$ cat src/rtl/memory_arbiter.sv
// Two-to-one arbiter between the instruction and data memory ports and the single shared memory bus.
// Keeps one transaction outstanding, buffers requests that lose arbitration and routes each response back to its owner.
module memory_arbiter (
   input  logic        reset,
   input  logic        clock,
   input  logic        imemory_valid,
   input  logic        imemory_instr,
   input  logic [31:0] imemory_addr,
   input  logic [31:0] imemory_wdata,
   input  logic [3:0]  imemory_wstrb,
   output logic [31:0] imemory_rdata,
   output logic        imemory_error,
   output logic        imemory_ready,
   input  logic        dmemory_valid,
   input  logic        dmemory_instr,
   input  logic [31:0] dmemory_addr,
   input  logic [31:0] dmemory_wdata,
   input  logic [3:0]  dmemory_wstrb,
   output logic [31:0] dmemory_rdata,
   output logic        dmemory_error,
   output logic        dmemory_ready,
   output logic        memory_valid,
   output logic        memory_instr,
   output logic [31:0] memory_addr,
   output logic [31:0] memory_wdata,
   output logic [3:0]  memory_wstrb,
   input  logic [31:0] memory_rdata,
   input  logic        memory_error,
   input  logic        memory_ready
);

   localparam int unsigned ADDR_W = 32;
   localparam int unsigned DATA_W = 32;
   localparam int unsigned STRB_W = 4;

   typedef enum logic [1:0] {IDLE, BUSY_I, BUSY_D} state_t;
   typedef enum logic [2:0] {SEL_NONE, SEL_PEND_D, SEL_NEW_D, SEL_PEND_I, SEL_NEW_I} sel_t;

   state_t state, state_next;
   sel_t   sel;
   logic   can_issue;

   logic              pend_i, pend_i_next;
   logic              pend_i_instr, pend_i_instr_next;
   logic [ADDR_W-1:0] pend_i_addr, pend_i_addr_next;
   logic [DATA_W-1:0] pend_i_wdata, pend_i_wdata_next;
   logic [STRB_W-1:0] pend_i_wstrb, pend_i_wstrb_next;

   logic              pend_d, pend_d_next;
   logic              pend_d_instr, pend_d_instr_next;
   logic [ADDR_W-1:0] pend_d_addr, pend_d_addr_next;
   logic [DATA_W-1:0] pend_d_wdata, pend_d_wdata_next;
   logic [STRB_W-1:0] pend_d_wstrb, pend_d_wstrb_next;

   // The bus can accept a new request when idle or in the cycle the current one completes.
   assign can_issue = reset && ((state == IDLE) || memory_ready);

   // Fixed priority: data always wins over instruction, buffered before new.
   always_comb begin
      sel = SEL_NONE;
      if (can_issue) begin
         if (pend_d)             sel = SEL_PEND_D;
         else if (dmemory_valid) sel = SEL_NEW_D;
         else if (pend_i)        sel = SEL_PEND_I;
         else if (imemory_valid) sel = SEL_NEW_I;
      end
   end

   always_ff @(posedge clock) begin
      if (!reset) begin
         state        <= IDLE;
         pend_i       <= 1'b0;
         pend_i_instr <= 1'b0;
         pend_i_addr  <= '0;
         pend_i_wdata <= '0;
         pend_i_wstrb <= '0;
         pend_d       <= 1'b0;
         pend_d_instr <= 1'b0;
         pend_d_addr  <= '0;
         pend_d_wdata <= '0;
         pend_d_wstrb <= '0;
      end else begin
         state        <= state_next;
         pend_i       <= pend_i_next;
         pend_i_instr <= pend_i_instr_next;
         pend_i_addr  <= pend_i_addr_next;
         pend_i_wdata <= pend_i_wdata_next;
         pend_i_wstrb <= pend_i_wstrb_next;
         pend_d       <= pend_d_next;
         pend_d_instr <= pend_d_instr_next;
         pend_d_addr  <= pend_d_addr_next;
         pend_d_wdata <= pend_d_wdata_next;
         pend_d_wstrb <= pend_d_wstrb_next;
      end
   end

   always_comb begin
      state_next        = state;
      pend_i_next       = pend_i;
      pend_i_instr_next = pend_i_instr;
      pend_i_addr_next  = pend_i_addr;
      pend_i_wdata_next = pend_i_wdata;
      pend_i_wstrb_next = pend_i_wstrb;
      pend_d_next       = pend_d;
      pend_d_instr_next = pend_d_instr;
      pend_d_addr_next  = pend_d_addr;
      pend_d_wdata_next = pend_d_wdata;
      pend_d_wstrb_next = pend_d_wstrb;
      memory_valid      = 1'b0;
      memory_instr      = 1'b0;
      memory_addr       = '0;
      memory_wdata      = '0;
      memory_wstrb      = '0;
      imemory_rdata     = '0;
      imemory_error     = 1'b0;
      imemory_ready     = 1'b0;
      dmemory_rdata     = '0;
      dmemory_error     = 1'b0;
      dmemory_ready     = 1'b0;

      if (reset) begin
         // Response goes only to the port that owns the in-flight transaction.
         if (state == BUSY_I) begin
            imemory_rdata = memory_rdata;
            imemory_error = memory_error;
            imemory_ready = memory_ready;
         end else if (state == BUSY_D) begin
            dmemory_rdata = memory_rdata;
            dmemory_error = memory_error;
            dmemory_ready = memory_ready;
         end

         if (can_issue) state_next = IDLE;

         case (sel)
            SEL_PEND_D: begin
               memory_valid = 1'b1;
               memory_instr = pend_d_instr;
               memory_addr  = pend_d_addr;
               memory_wdata = pend_d_wdata;
               memory_wstrb = pend_d_wstrb;
               pend_d_next  = 1'b0;
               state_next   = BUSY_D;
            end
            SEL_NEW_D: begin
               memory_valid = 1'b1;
               memory_instr = dmemory_instr;
               memory_addr  = dmemory_addr;
               memory_wdata = dmemory_wdata;
               memory_wstrb = dmemory_wstrb;
               state_next   = BUSY_D;
            end
            SEL_PEND_I: begin
               memory_valid = 1'b1;
               memory_instr = pend_i_instr;
               memory_addr  = pend_i_addr;
               memory_wdata = pend_i_wdata;
               memory_wstrb = pend_i_wstrb;
               pend_i_next  = 1'b0;
               state_next   = BUSY_I;
            end
            SEL_NEW_I: begin
               memory_valid = 1'b1;
               memory_instr = imemory_instr;
               memory_addr  = imemory_addr;
               memory_wdata = imemory_wdata;
               memory_wstrb = imemory_wstrb;
               state_next   = BUSY_I;
            end
            default: ;
         endcase

         // A request pulse that was not sent straight through is held until the bus frees up.
         if (imemory_valid && (sel != SEL_NEW_I)) begin
            pend_i_next       = 1'b1;
            pend_i_instr_next = imemory_instr;
            pend_i_addr_next  = imemory_addr;
            pend_i_wdata_next = imemory_wdata;
            pend_i_wstrb_next = imemory_wstrb;
         end
         if (dmemory_valid && (sel != SEL_NEW_D)) begin
            pend_d_next       = 1'b1;
            pend_d_instr_next = dmemory_instr;
            pend_d_addr_next  = dmemory_addr;
            pend_d_wdata_next = dmemory_wdata;
            pend_d_wstrb_next = dmemory_wstrb;
         end
      end
   end

endmodule

$ cat config.mk
export PLATFORM = asap7
export DESIGN_NAME = memory_arbiter
export DESIGN_NICKNAME = d
export VERILOG_FILES = /design/src/rtl/memory_arbiter.sv
export SDC_FILE = /design/constraint.sdc
export NUM_CORES = 1
export LEC_CHECK = 0
export BUFFER_PORTS_ARGS = -buffer_cell BUFx2_ASAP7_75t_R
export CORE_MARGIN = 1
export CORE_UTILIZATION = 49
export CORNER = TC
export DETAILED_ROUTE_END_ITERATION = 10
export GPL_ROUTABILITY_DRIVEN = 0
export PLACE_DENSITY = 0.82
export SLEW_MARGIN = 20
export SYNTH_ARGS = -nofsm -noshare
export SYNTH_HDL_FRONTEND = slang
export SYNTH_SLANG_ARGS = --single-unit
$ cat constraint.sdc
# times in ps, capacitances in fF
create_clock -name clock -period 345 [get_ports clock]
set_input_delay 69 -clock clock [delete_from_list [all_inputs] [get_ports clock]]
set_output_delay 69 -clock clock [all_outputs]
set_load 2 [all_outputs]
$ cat asap7_excerpts/config.mk
# Excerpt of asap7/config.mk
# A value set with ?= is a default, which the design's own settings replace.
export DONT_USE_CELLS          = *x1p*_ASAP7* *xp*_ASAP7*
export DONT_USE_CELLS          += SDF* ICG*
export PLACE_DENSITY ?= 0.60
export MIN_ROUTING_LAYER       ?= M2
export MIN_CLK_ROUTING_LAYER   ?= M4
export MAX_ROUTING_LAYER       ?= M7
$ cat asap7_excerpts/tech.lef
# Excerpt of asap7/lef/asap7_tech_1x_201209.lef
LAYER M2
  TYPE ROUTING ;
  DIRECTION HORIZONTAL ;
  WIDTH 0.018 ;
  PITCH 0.045 0.036 ;
END M2
LAYER M3
  TYPE ROUTING ;
  DIRECTION VERTICAL ;
  PITCH 0.036 ;
  WIDTH 0.018 ;
END M3
LAYER M4
  TYPE ROUTING ;
  DIRECTION HORIZONTAL ;
  PITCH 0.048 ;
  WIDTH 0.024 ;
END M4
LAYER M5
  TYPE ROUTING ;
  DIRECTION VERTICAL ;
  PITCH 0.048 ;
  WIDTH 0.024 ;
END M5
LAYER M6
  TYPE ROUTING ;
  DIRECTION HORIZONTAL ;
  PITCH 0.064 ;
  WIDTH 0.032 ;
END M6
LAYER M7
  TYPE ROUTING ;
  DIRECTION VERTICAL ;
  PITCH 0.064 ;
  WIDTH 0.032 ;
  TYPE ROUTING ;
  DIRECTION VERTICAL ;
END M7
# Excerpt of asap7/lef/asap7sc7p5t_28_R_1x_220121a.lef
SITE asap7sc7p5t
  CLASS CORE ;
  SIZE 0.054 BY 0.270 ;
END asap7sc7p5t
$ cat asap7_excerpts/setRC.tcl
# Excerpt of asap7/setRC.tcl
# kohm/um and fF/um, for estimates until the routed wires are extracted.
set_layer_rc -layer M2 -resistance 4.62311E-02 -capacitance 1.84542E-01
set_layer_rc -layer M3 -resistance 3.63251E-02 -capacitance 1.53955E-01
set_layer_rc -layer M4 -resistance 2.03083E-02 -capacitance 1.89434E-01
set_layer_rc -layer M5 -resistance 1.93005E-02 -capacitance 1.71593E-01
set_layer_rc -layer M6 -resistance 1.18619E-02 -capacitance 1.76146E-01
set_layer_rc -layer M7 -resistance 1.25311E-02 -capacitance 1.47030E-01
set_wire_rc -signal -resistance 3.23151E-02 -capacitance 1.73323E-01
set_wire_rc -clock -resistance 5.13971E-02 -capacitance 1.44549E-01
$ cat asap7_excerpts/cells.lib
/* An excerpt, not the whole library; the values are those that the flow read. Cells: for some kinds
   of gate, the type with the most instances after synthesis of run 1. It also covers part of the
   worst setup path after layout of run 1. Delay tables are given for some arcs of that path. All
   files have the units and conditions of the first. Other cells, attributes and tables are omitted.
   */
/* asap7/lib/NLDM/asap7sc7p5t_INVBUF_RVT_TT_nldm_220122.lib.gz */
library (asap7sc7p5t_INVBUF_RVT_TT_nldm_211120) {
  delay_model : table_lookup;
  capacitive_load_unit (1,ff);
  leakage_power_unit : "1pW";
  time_unit : "1ps";
  voltage_unit : "1V";
  nom_temperature : 25;
  nom_voltage : 0.7;
  operating_conditions (PVT_0P7V_25C) {
    process : 1;
    temperature : 25;
    voltage : 0.7;
  }
  cell (INVx1_ASAP7_75t_R) {
    area : 0.04374;
    leakage_power () {
      value : 51.1588;
    }
    pin (Y) {
      direction : output;
      function : "!A";
    }
    pin (A) {
      direction : input;
      capacitance : 0.619928;
      rise_capacitance : 0.619928;
      fall_capacitance : 0.619647;
    }
  }
}
/* asap7/lib/NLDM/asap7sc7p5t_OA_RVT_TT_nldm_211120.lib.gz */
library (asap7sc7p5t_OA_RVT_TT_nldm_211120) {
  cell (OA211x2_ASAP7_75t_R) {
    area : 0.11664;
    leakage_power () {
      value : 158.446;
    }
    pin (Y) {
      direction : output;
      function : "(A1 * B * C) + (A2 * B * C)";
    }
    pin (A1) {
      direction : input;
      capacitance : 0.488092;
      rise_capacitance : 0.483123;
      fall_capacitance : 0.488092;
    }
    pin (A2) {
      direction : input;
      capacitance : 0.516908;
      rise_capacitance : 0.516651;
      fall_capacitance : 0.516908;
    }
    pin (B) {
      direction : input;
      capacitance : 0.393812;
      rise_capacitance : 0.393812;
      fall_capacitance : 0.387549;
    }
    pin (C) {
      direction : input;
      capacitance : 0.404454;
      rise_capacitance : 0.404454;
      fall_capacitance : 0.395856;
    }
  }
}
/* asap7/lib/NLDM/asap7sc7p5t_SEQ_RVT_TT_nldm_220123.lib */
library (asap7sc7p5t_SEQ_RVT_TT_nldm_220123) {
  lu_table_template (delay_template_7x7) {
    variable_1 : input_net_transition;
    variable_2 : total_output_net_capacitance;
  }
  cell (DFFHQNx1_ASAP7_75t_R) {
    area : 0.2916;
    leakage_power () {
      value : 229.737;
    }
    pin (QN) {
      direction : output;
      function : "IQN";
    }
    pin (CLK) {
      direction : input;
      capacitance : 0.474736;
      rise_capacitance : 0.474467;
      fall_capacitance : 0.474736;
    }
    pin (D) {
      direction : input;
      capacitance : 0.558822;
      rise_capacitance : 0.558822;
      fall_capacitance : 0.555706;
    }
    ff (IQN,IQNN) {
      clocked_on : "CLK";
      next_state : "!D";
    }
  }
  cell (DFFHQNx2_ASAP7_75t_R) {
    area : 0.30618;
    pin (QN) {
      direction : output;
      function : "IQN";
      timing () {
        related_pin : "CLK";
        timing_sense : non_unate;
        timing_type : rising_edge;
        cell_rise (delay_template_7x7) {
          index_1 ("5, 10, 20, 40, 80, 160, 320");
          index_2 ("1.44, 2.88, 5.76, 11.52, 23.04, 46.08, 92.16");
          values ( \
            "54.122, 59.7977, 68.7304, 83.0843, 107.644, 153.85, 244.986", \
            "55.8866, 61.5686, 70.4949, 84.8516, 109.411, 155.613, 246.751", \
            "59.1158, 64.8046, 73.7333, 88.09, 112.649, 158.848, 249.989", \
            "64.5483, 70.2242, 79.159, 93.5136, 118.073, 164.279, 255.417", \
            "72.0655, 77.7574, 86.6916, 101.045, 125.598, 171.812, 262.94", \
            "82.2183, 87.9174, 96.8576, 111.216, 135.762, 181.984, 273.118", \
            "95.6034, 101.281, 110.219, 124.579, 149.152, 195.349, 286.593" \
          );
        }
      }
    }
    pin (CLK) {
      direction : input;
      capacitance : 0.474859;
      rise_capacitance : 0.474859;
      fall_capacitance : 0.474516;
    }
    pin (D) {
      direction : input;
      capacitance : 0.559029;
      rise_capacitance : 0.559029;
      fall_capacitance : 0.555874;
    }
    ff (IQN,IQNN) {
      clocked_on : "CLK";
      next_state : "!D";
    }
  }
}
/* asap7/lib/NLDM/asap7sc7p5t_SIMPLE_RVT_TT_nldm_211120.lib.gz */
library (asap7sc7p5t_SIMPLE_RVT_TT_nldm_211120) {
  lu_table_template (delay_template_7x7_x1) {
    variable_1 : input_net_transition;
    variable_2 : total_output_net_capacitance;
  }
  cell (AND5x2_ASAP7_75t_R) {
    area : 0.2916;
    pin (Y) {
      direction : output;
      function : "(A * B * C * D * E)";
      timing () {
        related_pin : "E";
        timing_sense : positive_unate;
        timing_type : combinational;
        cell_rise (delay_template_7x7_x1) {
          index_1 ("5, 10, 20, 40, 80, 160, 320");
          index_2 ("5.76, 11.52, 23.04, 46.08, 92.16, 184.32, 368.64");
          values ( \
            "49.6507, 62.7399, 86.5214, 132.417, 223.635, 405.928, 770.311", \
            "50.8171, 63.9418, 87.6989, 133.59, 224.82, 407.121, 771.498", \
            "52.7088, 65.8344, 89.598, 135.497, 226.704, 409.009, 773.393", \
            "55.7327, 68.8504, 92.6101, 138.512, 229.746, 412.02, 776.404", \
            "60.1443, 73.3997, 97.2791, 143.204, 234.438, 416.721, 781.101", \
            "66.0025, 79.4502, 103.484, 149.594, 240.946, 423.158, 787.526", \
            "72.7798, 86.6897, 111.044, 157.17, 248.643, 431.323, 795.487" \
          );
        }
      }
    }
    pin (A) {
      direction : input;
      capacitance : 0.997415;
      rise_capacitance : 0.99156;
      fall_capacitance : 0.997415;
    }
    pin (B) {
      direction : input;
      capacitance : 0.948971;
      rise_capacitance : 0.948971;
      fall_capacitance : 0.914831;
    }
    pin (C) {
      direction : input;
      capacitance : 0.977818;
      rise_capacitance : 0.977818;
      fall_capacitance : 0.94302;
    }
    pin (D) {
      direction : input;
      capacitance : 0.947618;
      rise_capacitance : 0.947618;
      fall_capacitance : 0.90668;
    }
    pin (E) {
      direction : input;
      capacitance : 0.934934;
      rise_capacitance : 0.934934;
      fall_capacitance : 0.895598;
    }
  }
}
Use of the excerpt's cells after synthesis of run 1

Instances and area:

| cell type        | count | area (µm²) |
|---|---|---|
| INVx1            | 143   | 6.255 |
| DFFHQNx1         | 142   | 41.407 |
| OA211x2          | 137   | 15.980 |
| other types (24) | 549   | 54.923 |
| total            | 971   | 118.565 |

Worst setup path after layout of run 1, arc by arc

Loads are pin plus wire capacitance. Wire resistance can move a delay away from a plain table lookup.

Kind: register to output
Clock arrival at the launching flip-flop: 83.8 ps

Arcs:

| cell type | pins      | transitions  | input wire delay (ps) | slew at the input (ps) | load (fF) | cell delay (ps) | arrival at the output (ps) |
|---|---|---|---|---|---|---|---|
| DFFHQNx2  | CLK to QN | rise to rise | 0.0                   | 15.4                   | 4.32      | 67.5            | 151.4 |
| BUFx3     | A to Y    | rise to rise | 0.4                   | 36.2                   | 1.29      | 24.4            | 176.1 |
| AND5x2    | E to Y    | rise to rise | 0.1                   | 9.2                    | 2.37      | 42.9            | 219.1 |
| BUFx6f    | A to Y    | rise to rise | 0.2                   | 20.5                   | 10.04     | 24.5            | 243.8 |
| BUFx12f   | A to Y    | rise to rise | 2.1                   | 21.6                   | 7.70      | 20.7            | 266.6 |
| AO221x1   | A2 to Y   | rise to rise | 2.1                   | 13.4                   | 1.28      | 30.9            | 299.6 |
| BUFx3     | A to Y    | rise to rise | 0.2                   | 18.2                   | 2.24      | 21.0            | 320.8 |

Arrival time: 321.1 ps
Required time: 276.0 ps
Setup slack: -45.1 ps

==> results of run 1 <==
==> final timing paths <==
check / end / slack, ps
setup / recovery: memory_wdata[13] / -45
hold / removal: pend_i_addr[16]$_SDFFE_PN0P_ / 16
setup reg to reg: pend_i_addr[17]$_SDFFE_PN0P_ / 28
hold reg to reg: pend_i$_SDFFE_PN0P_ / 74
==> sequential cells by signal, summed over array words and instances (netlist names), 2 cells and up <==
name and count:
pend_d_wstrb 4, pend_i_wstrb 4, pend_i_wdata 32, state 2, pend_i_addr 32, pend_d_wdata 32
pend_d_addr 32
==> per-stage QoR <==
step | total power, mW | std cells | worst slack [ps] | area, um^2 | hold WS [ps]
2_1_floorplan | 0.7991 | 971 | 33.91 | 118.6 | 71.09
3_3_place_gp | 0.8877 | 1325 | 7.423 | 140.1 | 72.71
3_5_place_dp | 0.8903 | 1325 | 7.740 | 140.1 | 74.27
4_1_cts | 1.386 | 1365 | -45.58 | 148.4 | 12.69
5_1_grt | 1.426 | 1375 | -56.90 | 150.6 | 9.847
6_report | 1.392 | 1375 | -45.06 | 150.6 | 16.28
==> logic make-up after synthesis <==
family,count (synthesis),synth area share (%)
compound gates,352,35.64
buf+inv,254,12.80
simple gates,222,16.53
flops,142,34.92
fa+ha+maj,1,0.1107
==> final cells by class <==
class	count	area [um^2]	area share, %
Multi-Input combinational cell	577	62.80	41.69
Inverter	143	6.342	4.210
Sequential cell	142	41.42	27.50
Clock inverter	10	1.123	0.7453
Timing Repair Buffer	368	31.24	20.74
Clock buffer	21	4.389	2.913
Tap cell	114	3.324	2.207
==> power groups by stage <==
stage | clock, mW | sequential, mW | combinational (mW)
2_1_floorplan | 0 | 0.569 | 0.230
3_3_place_gp | 0 | 0.571 | 0.317
3_5_place_dp | 0 | 0.571 | 0.319
4_1_cts | 0.494 | 0.557 | 0.335
5_1_grt | 0.510 | 0.558 | 0.358
6_report | 0.492 | 0.556 | 0.344
==> worst max-delay path: stages (launching register included) <==
cell,delay (ps)
DFFHQNx2,68
BUFx3,24
AND5x2,43
BUFx6f,24
BUFx12f,21
AO221x1,31
BUFx3,21
==> repair_timing <==
item                       in CTS  in global routing
setup buffers                   2                  6
setup endpoints to repair     138                104
gates cloned                    7                  4
gates resized for setup        75                 58
pin swaps                       2                  4
==> placed cells by master, fill, tap and decap left out, types with 3 or more instances in the layout <==
| cell | synthesis | routed |
|---|---|---|
| AO221x2 | 10 | 10 |
| AO221x1 | 59 | 59 |
| BUFx6f | 9 | 26 |
| BUFx12f | 0 | 5 |
| AO22x1 | 69 | 68 |
| BUFx10 | 0 | 16 |
| AND2x4 | 0 | 3 |
| BUFx4 | 0 | 3 |
| AND3x1 | 137 | 136 |
| DFFHQNx1 | 142 | 141 |
| NAND2x1 | 70 | 70 |
| INVx3 | 0 | 5 |
| BUFx3 | 9 | 101 |
| INVx1 | 143 | 141 |
| AO21x1 | 70 | 69 |
| OA21x2 | 3 | 3 |
| BUFx2 | 92 | 235 |
| OA211x2 | 137 | 137 |
| AND2x2 | 5 | 3 |
==> metal layers <==
| metal | vias up | global-route usage [%] | part of all wire [%] |
|---|---|---|---|
| M7 | - | 0 | 0 |
| M6 | 0 | 0 | 0 |
| M5 | 0 | 5.444 | 6.3 |
| M4 | 235 | 5.607 | 16 |
| M3 | 1047 | 21.92 | 43 |
| M2 | 5561 | 29.83 | 34 |
| M1 | 4074 | - | - |
==> results.md, run 1 <==
- DRC: 0
- Mapped Area: 118.6 um^2
- CTS root buffer: BUFx4
- Crit share post-route: 113.1%
- Detailed Place HPWL: 2.283 mm
- CP Launch Type: flip-flop
- Initial Util: 49.71%
- Hold Crit Start: imemory_addr[16]
- Failing checks: negative setup slack
- Detailed Route Iter0 Violations: 371
- Syn Inst Count: 971
- Flops & latches, synth: 142
- Most frequent cell after synthesis: INVx1
- P&R area growth vs syn: 27.05%
- Synth Net Count: 1147
- Layout Nets: 1425
- Power Dens Cells: 9243 nW/um^2
- Vias in the first global route: 9656
- Clock power frac: 35.4%
- Clk_skew: 5.044 ps
- Area of the core: 238.5 um^2
- Port Buffer Count: 313
- Crit Path Category: flip-flop to output port
- Global route overflow: 0
- Num Clock Sinks: 142
- Final setup viols: 74
- Switching share of total power: 28.50%
- Synth top area share: 34.92%
- Total number of vias: 10920
- Nature of the critical path endpoint: output port
- Final ANT Viol Nets: 0
- Ports: 314
- Synth top area cells: DFFHQNx1, OA211x2, AND3x1
- Max-cap check violation count: 0
- Horiz. Die Dim: 17.56 um
- Wirelength per Cell: 2.459 um
- Final worst slack: -45.06 ps
- Setup Total Neg Slack: -2949 ps
- CP max FO: 10
- RSZ-0062 raised after global routing: true
- Hold buffers post-CTS: 0
- DRT M2 WL: 1.155 mm
- Gr usage total: 12.65%
- Async set-reset flop share out of synthesis: 0%
- CP required: 276 ps
- HP Class: input port to flip-flop
- DR pass1 iterations: 4
- Status: finished, violations left
- Gate power share: 24.7%
- Switching pwr: 396.9 uW
- Fmax: 2564 MHz
- Worst-path clk slew: 17 ps
- Setup crit start: pend_d$_SDFFE_PN0P_
- Die span in y: 17.56 um
- Internal power: 995.4 uW
- Hold Crit Depth: 2
- # rows: 57
- Share of cells above drive strength 1: 45.12%
- Fin. Hold Viols: 0
- M4 routed WL: 542 um
- Largest net degree at the start of global routing: 117
- # diodes: 0
- Total die area: 308.2 um^2
- Worst reg2reg startpoint: state[1]$_SDFFE_PN0P_
- Synth cell types: 27
- Worst-margin pin slew: 204.0 ps
- Clock Latency Late Sink: 84 ps
- Max-slew violations: 0
- Worst Path Arrival: 321 ps
- Synth Area per Inst: 0.1221 um^2
- Max Root-Sink Buffers: 2
- Routed wire length: 3.381 mm
- Final Util: 63.16%
- Commonest cells in the netlist: INVx1, DFFHQNx1, AND3x1, OA211x2, BUFx2
- Min Tclk post-route: 390.1 ps
- Worst reg2reg path depth: 7
- Drt via density: 7.940
- Total CTS buffers: 17
- CTS tree: done
- Dominant cell type by area after synthesis: DFFHQNx1
- H-Tree Depth: 4
- Warnings, synthesis: 1
- Commonest register cell after synthesis: DFFHQNx1
- Leak: 140.1 nW
- Sequential share of power: 40.0%
- Max rail drop VDD: 3.684 mV
- Relative slew margins: 36.25%
- First-pass GRT wire length: 5.004 mm
- Fillers: 1271
- DR WL M3: 1.470 mm
- Post-synthesis sequential area ratio: 34.92%
No activity file was read; power rests on OpenSTA's default activity.
==> inputs of run 2 (changes only) <==
- GPL_ROUTABILITY_DRIVEN: 0 -> default
- RECOVER_POWER: default -> 100
==> run 2 against run 1 <==
The flow still finishes with violations (negative setup slack); via count about the same; sequential cell count unchanged; global-route usage unchanged; sequential share of layout area about the same; combinational power about the same; non-clock buffer count unchanged; design area decreased by 0.17%; setup slack about the same; clock skew about the same; register-to-register slack got worse by 22 ps; critical path type unchanged; critical endpoint unchanged; highest routed layer unchanged.
==> results.md, run 2 (synthesis gave the netlist of run 1 again) <==
- Commonest non-fill, non-tap cell in the layout: BUFx2 (unchanged)
- Nature of the critical path endpoint: output port (unchanged)
- CTS root buffer: BUFx4 (unchanged)
- Worst-path clk slew: 17 ps (about the same)
- Most frequent cells in the layout: BUFx2, INVx1, DFFHQNx1 (unchanged)
- Port Buffer Count: 313 (unchanged)
- Routed wire length: 3.382 mm (was 3.381 mm)
- CP required: 276 ps (about the same)
- Drt via density: 7.947 (was 7.940)
- Layout Nets: 1425 (unchanged)
- Area of the core: 238.5 um^2 (unchanged)
- P&R area growth vs syn: 26.83% (was 27.05%)
- Detailed Route Iter0 Violations: 372 (was 371)
- HP Class: input port to flip-flop (unchanged)
- Num Clock Sinks: 142 (unchanged)
- Status: finished, violations left (unchanged)
- Final ANT Viol Nets: 0 (unchanged)
- CP dominant cell by count: BUFx3 (unchanged)
- Max Root-Sink Buffers: 2 (unchanged)
- Final worst slack: -45.03 ps (was -45.06 ps)
- CP max FO: 10 (unchanged)
- H-Tree Depth: 4 (unchanged)
- Crit-path slowest cell: DFFHQNx2 (unchanged)
- First-pass GRT wire length: 5.004 mm (unchanged)
- Crit share post-route: 113.1% (about the same)
- Relative slew margins: 27.41% (was 36.25%)
- Share of cells above drive strength 1: 45.04% (was 45.12%)
- Power Dens Cells: 9257 nW/um^2 (was 9243 nW/um^2)
- Max rail drop VDD: 3.687 mV (was 3.684 mV)
- Fin Hold WS: 16.27 ps (was 16.28 ps)
- DRC: 0 (unchanged)
- Dpl cell area: 140.1 um^2 (unchanged)
- Wirelength per Cell: 2.460 um (was 2.459 um)
- Max-slew violations: 0 (unchanged)
- Leak: 139.4 nW (was 140.1 nW)
- Clk_skew: 5.043 ps (was 5.044 ps)
- Crit path cell chain: BUFx3 > AND5x2 > BUFx6f > BUFx12f > AO221x1 > BUFx3 (unchanged)
- Total CTS buffers: 17 (unchanged)
- Vias in the first global route: 9656 (unchanged)
- CP Launch Type: flip-flop (unchanged)
- Gr usage total: 12.65% (unchanged)
- Crit Path Category: flip-flop to output port (unchanged)
- Fin. Hold Viols: 0 (unchanged)
- DR pass1 iterations: 4 (unchanged)
- Max-cap check violation count: 0 (unchanged)
- CTS tree: done (unchanged)
- Final setup viols: 102 (was 74)
- Max stage delay on crit path: 68 ps (about the same)
- Setup Total Neg Slack: -3031 ps (was -2949 ps)
- Hold buffers post-CTS: 0 (unchanged)
- Largest net degree at the start of global routing: 117 (unchanged)
- Routing usage on M3: 21.92% (unchanged)
- Design area: 150.4 um^2 (was 150.6 um^2)
- Post-place setup slack: 7.740 ps (unchanged)
- Initial Util: 49.71% (unchanged)
- Worst-margin pin slew: 232.3 ps (was 204.0 ps)
- Worst Path Arrival: 321 ps (about the same)
- Die span in y: 17.56 um (unchanged)
- Final Util: 63.05% (was 63.16%)
- Total number of vias: 10930 (was 10920)
- RSZ-0062 raised after global routing: true (unchanged)
- Failing checks: negative setup slack (unchanged)
- # diodes: 0 (unchanged)
- Horiz. Die Dim: 17.56 um (unchanged)
- Fmax: 2564 MHz (about the same)
- Buf/Inv on CP: 4 (unchanged)
- Global route overflow: 0 (unchanged)
- GP Congestion: 0.6117
- Total die area: 308.2 um^2 (unchanged)
- Grt M4 use: 5.607% (unchanged)
- Busiest layer in global routing: M2 (unchanged)
- # rows: 57 (unchanged)
- Min Tclk post-route: 390.0 ps (was 390.1 ps)
- CP delay by family, top: buffers and inverters (unchanged)
- Ports: 314 (unchanged)
- Detailed Place HPWL: 2.283 mm (unchanged)
- Grt M2 use: 29.83% (unchanged)
- Fillers: 1275 (was 1271)
- Clock Latency Late Sink: 84 ps (about the same)
[run 2: repair_timing]
item,CTS,global route
setup endpoints to repair,138,104
pin swaps,2,4
cloned,7,4
setup buffers,2,6
gates resized for setup,75,58
[run 2: routing by layer]
| layer | vias up | wire length, um |
|---|---|---|
| M6 | 0 | 0 |
| M7 | - | 0 |
| M1 | 4074 | - |
| M3 | 1050 | 1470 |
| M4 | 235 | 542 |
| M5 | 0 | 213 |
| M2 | 5568 | 1155 |
[run 2: power breakdown]
group	internal, mW	switching (mW)
Clock	0.281	0.211
Combinational	0.178	0.165
Sequential	0.536	0.0200
[run 2: cell type report]
class	count	area (um^2)	area share [%]
clock buffer	21	4.389	2.918
sequential	142	41.42	27.55
clock inverter	10	1.123	0.7466
tap	114	3.324	2.211
multi-input combinational	577	62.78	41.75
timing repair buffer	368	31.00	20.61
inverter	143	6.342	4.218
[run 2: stage by stage]
step	total power, mW	std cells
2_1_floorplan	0.7991	971
3_3_place_gp	0.8877	1325
3_5_place_dp	0.8903	1325
4_1_cts	1.386	1365
5_1_grt	1.425	1375
6_report	1.392	1375
[run 2: final timing paths]
path	from	end	slack, ps	depth (start not counted)
min reg2reg	pend_i$_SDFFE_PN0P_	pend_i$_SDFFE_PN0P_	74	2
max	pend_d$_SDFFE_PN0P_	memory_wdata[13]	-45	6
min	imemory_addr[16]	pend_i_addr[16]$_SDFFE_PN0P_	16	2
max reg2reg	state[1]$_SDFFE_PN0P_	pend_i_addr[17]$_SDFFE_PN0P_	6	7
==> inputs of run 3 (changes only) <==
- clock period: 345 -> 470 ps (I/O delays scaled with it)
==> run 3 against run 2 <==
Setup slack improved by 49 ps; sequential cell count unchanged; total power is 28% lower; die area is the same; first-iteration DRC count grew 17%; combinational power down 33%; final cell count down 2.7%; register-to-register slack improved by 61 ps; global-route usage down 0.25 points; the run now ends clean.
==> results.md, run 3 (synthesis gave the netlist of run 1 again) <==
- Total number of vias: 10640 (was 10930)
- Fin Hold WS: 41.30 ps (was 16.27 ps)
- CTS root buffer: BUFx4 (unchanged)
- Multi-input gate area: 62.04 um^2 (was 62.78 um^2)
- Final ANT Viol Nets: 0 (unchanged)
- Num Clock Sinks: 142 (unchanged)
- Finished Layout Cells: 1338 (was 1375)
- CTS tree: done (unchanged)
- Detailed Place HPWL: 2.175 mm (was 2.283 mm)
- Final Util: 60.15% (was 63.05%)
- P&R area growth vs syn: 21.00% (was 26.83%)
- Worst reg2reg startpoint: state[1]$_SDFFE_PN0P_ (unchanged)
- Relative slew margins: 3.326% (was 27.41%)
- Max Root-Sink Buffers: 2 (unchanged)
- CP required: 376 ps (was 276 ps)
- Clk_skew: 5.403 ps (was 5.043 ps)
- CP delay by family, top: buffers and inverters (unchanged)
- Largest net degree at the start of global routing: 114 (was 117)
- Final setup viols: 0 (was 102)
- Worst-path clk slew: 17 ps (about the same)
- Worst Path Arrival: 372 ps (was 321 ps)
- Worst-margin pin slew: 309.4 ps (was 232.3 ps)
- Final worst slack: 4.248 ps (was -45.03 ps)
- Drt via density: 7.951 (was 7.947)
- # rows: 57 (unchanged)
- Clock Latency Late Sink: 84 ps (about the same)
- GP Congestion: 0.6102 (was 0.6117)
- Max stage delay on crit path: 131 ps (was 68 ps)
- Ports: 314 (unchanged)
- First-pass GRT wire length: 4.945 mm (was 5.004 mm)
- Total CTS buffers: 17 (unchanged)
- Setup crit start: reset (was pend_d$_SDFFE_PN0P_)
- Initial Util: 49.71% (unchanged)
- DR pass1 iterations: 4 (unchanged)
- CP max FO: 92 (was 10)
- Design area: 143.5 um^2 (was 150.4 um^2)
- Horiz. Die Dim: 17.56 um (unchanged)
- Hold buffers post-CTS: 0 (unchanged)
- Nature of the critical path endpoint: output port (unchanged)
- Vias in the first global route: 9703 (was 9656)
- HP Class: input port to flip-flop (unchanged)
- Commonest non-fill, non-tap cell in the layout: BUFx2 (unchanged)
- Global route overflow: 0 (unchanged)
- Dpl cell area: 138.2 um^2 (was 140.1 um^2)
- Crit Path Category: input port to output port (was flip-flop to output port)
- Leak: 124.2 nW (was 139.4 nW)
- Port Buffer Count: 313 (unchanged)
- Crit share post-route: 99.10%
- CP Launch Type: input port (was flip-flop)
- Post-place setup slack: 48.12 ps (was 7.740 ps)
- Buf/Inv on CP: 3 (was 4)
- Layout Nets: 1390 (was 1425)
- Max-slew violations: 0 (unchanged)
- Fin. Hold Viols: 0 (unchanged)
- Register area: 41.41 um^2 (was 41.42 um^2)
- Min Tclk post-route: 465.8 ps
- Detailed Route Iter0 Violations: 434 (was 372)
- Dpl cells: 1305 (was 1325)
- Most frequent cells in the layout: BUFx2, INVx1, DFFHQNx1 (unchanged)
- Max-cap check violation count: 0 (unchanged)
- Gr usage total: 12.40% (was 12.65%)
- Tot Pwr: 996.5 uW (was 1.392 mW)
- Power Dens Cells: 6946 nW/um^2 (was 9257 nW/um^2)
- Fmax: 2147 MHz
- DRC: 0 (unchanged)
- Crit path cell chain: BUFx2 > BUFx2 > AND3x1 > BUFx2 (was BUFx3 > AND5x2 > BUFx6f > BUFx12f > AO221x1 > BUFx3)
- Status: complete, no violations (was finished, violations left)
- H-Tree Depth: 4 (unchanged)
- Share of cells above drive strength 1: 42.81% (was 45.04%)
- Fillers: 1299 (was 1275)
- Max rail drop VDD: 2.400 mV (was 3.687 mV)
- Total die area: 308.2 um^2 (unchanged)
- CP dominant cell by count: BUFx2 (was BUFx3)
- Setup Total Neg Slack: 0 ps (was -3031 ps)
- Area of the core: 238.5 um^2 (unchanged)
- Routed wire length: 3.243 mm (was 3.382 mm)
- Hold Crit Start: imemory_addr[15] (was imemory_addr[16])
- Wirelength per Cell: 2.424 um (was 2.460 um)
- Die span in y: 17.56 um (unchanged)
- Crit-path slowest cell: BUFx2 (was DFFHQNx2)
- # diodes: 0 (unchanged)
run 3: cell count changes in the layout (fill, tap and decap cells not counted), sizes merged:
| cell | change |
|---|---|
| CKINVDC | -1 |
| BUF | -31 |
| AND2 | -2 |
| INV | -3 |
run 3: per-layer routing:
metal	routed length, um	GRT usage (%)	up-vias
M6	0	0	0
M7	0	0	-
M3	1438	22.61	950
M2	1125	28.76	5463
M1	-	-	4000
M5	205	4.833	0
M4	473	4.978	225
run 3: area by class of cell:
| class | count | share of cell area, % |
|---|---|---|
| clock buffers | 23 | 3.242 |
| clock inverters | 6 | 0.3862 |
| repair buffers | 335 | 17.58 |
| multi-input cells | 575 | 43.24 |
| well taps | 114 | 2.317 |
| inverters | 143 | 4.370 |
| flip-flops and latches | 142 | 28.86 |
run 3: what timing repair did:
action	in CTS	in global routing
resized for setup	0	4
setup buffers	0	4
setup endpoints to repair	0	58
run 3: worst register-to-register path: stages (launching register included):
cell	delay, ps
DFFHQNx1	66
AO21x1	33
BUFx2	23
AO31x2	64
BUFx2	125
NAND2x1	40
OA211x2	44
run 3: where the power goes:
part	switching (mW)	internal, mW
combinational	0.116	0.116
clock	0.145	0.211
sequential	0.0151	0.394
run 3: worst paths after layout:
kind | to | slack [ps] | cells after the start
hold reg to reg | pend_i$_SDFFE_PN0P_ | 77 | 2
setup reg to reg | pend_d_wdata[29]$_SDFFE_PN0P_ | 66 | 6
setup / recovery | dmemory_rdata[23] | 4 | 4
hold / removal | pend_i_addr[15]$_SDFFE_PN0P_ | 41 | 2
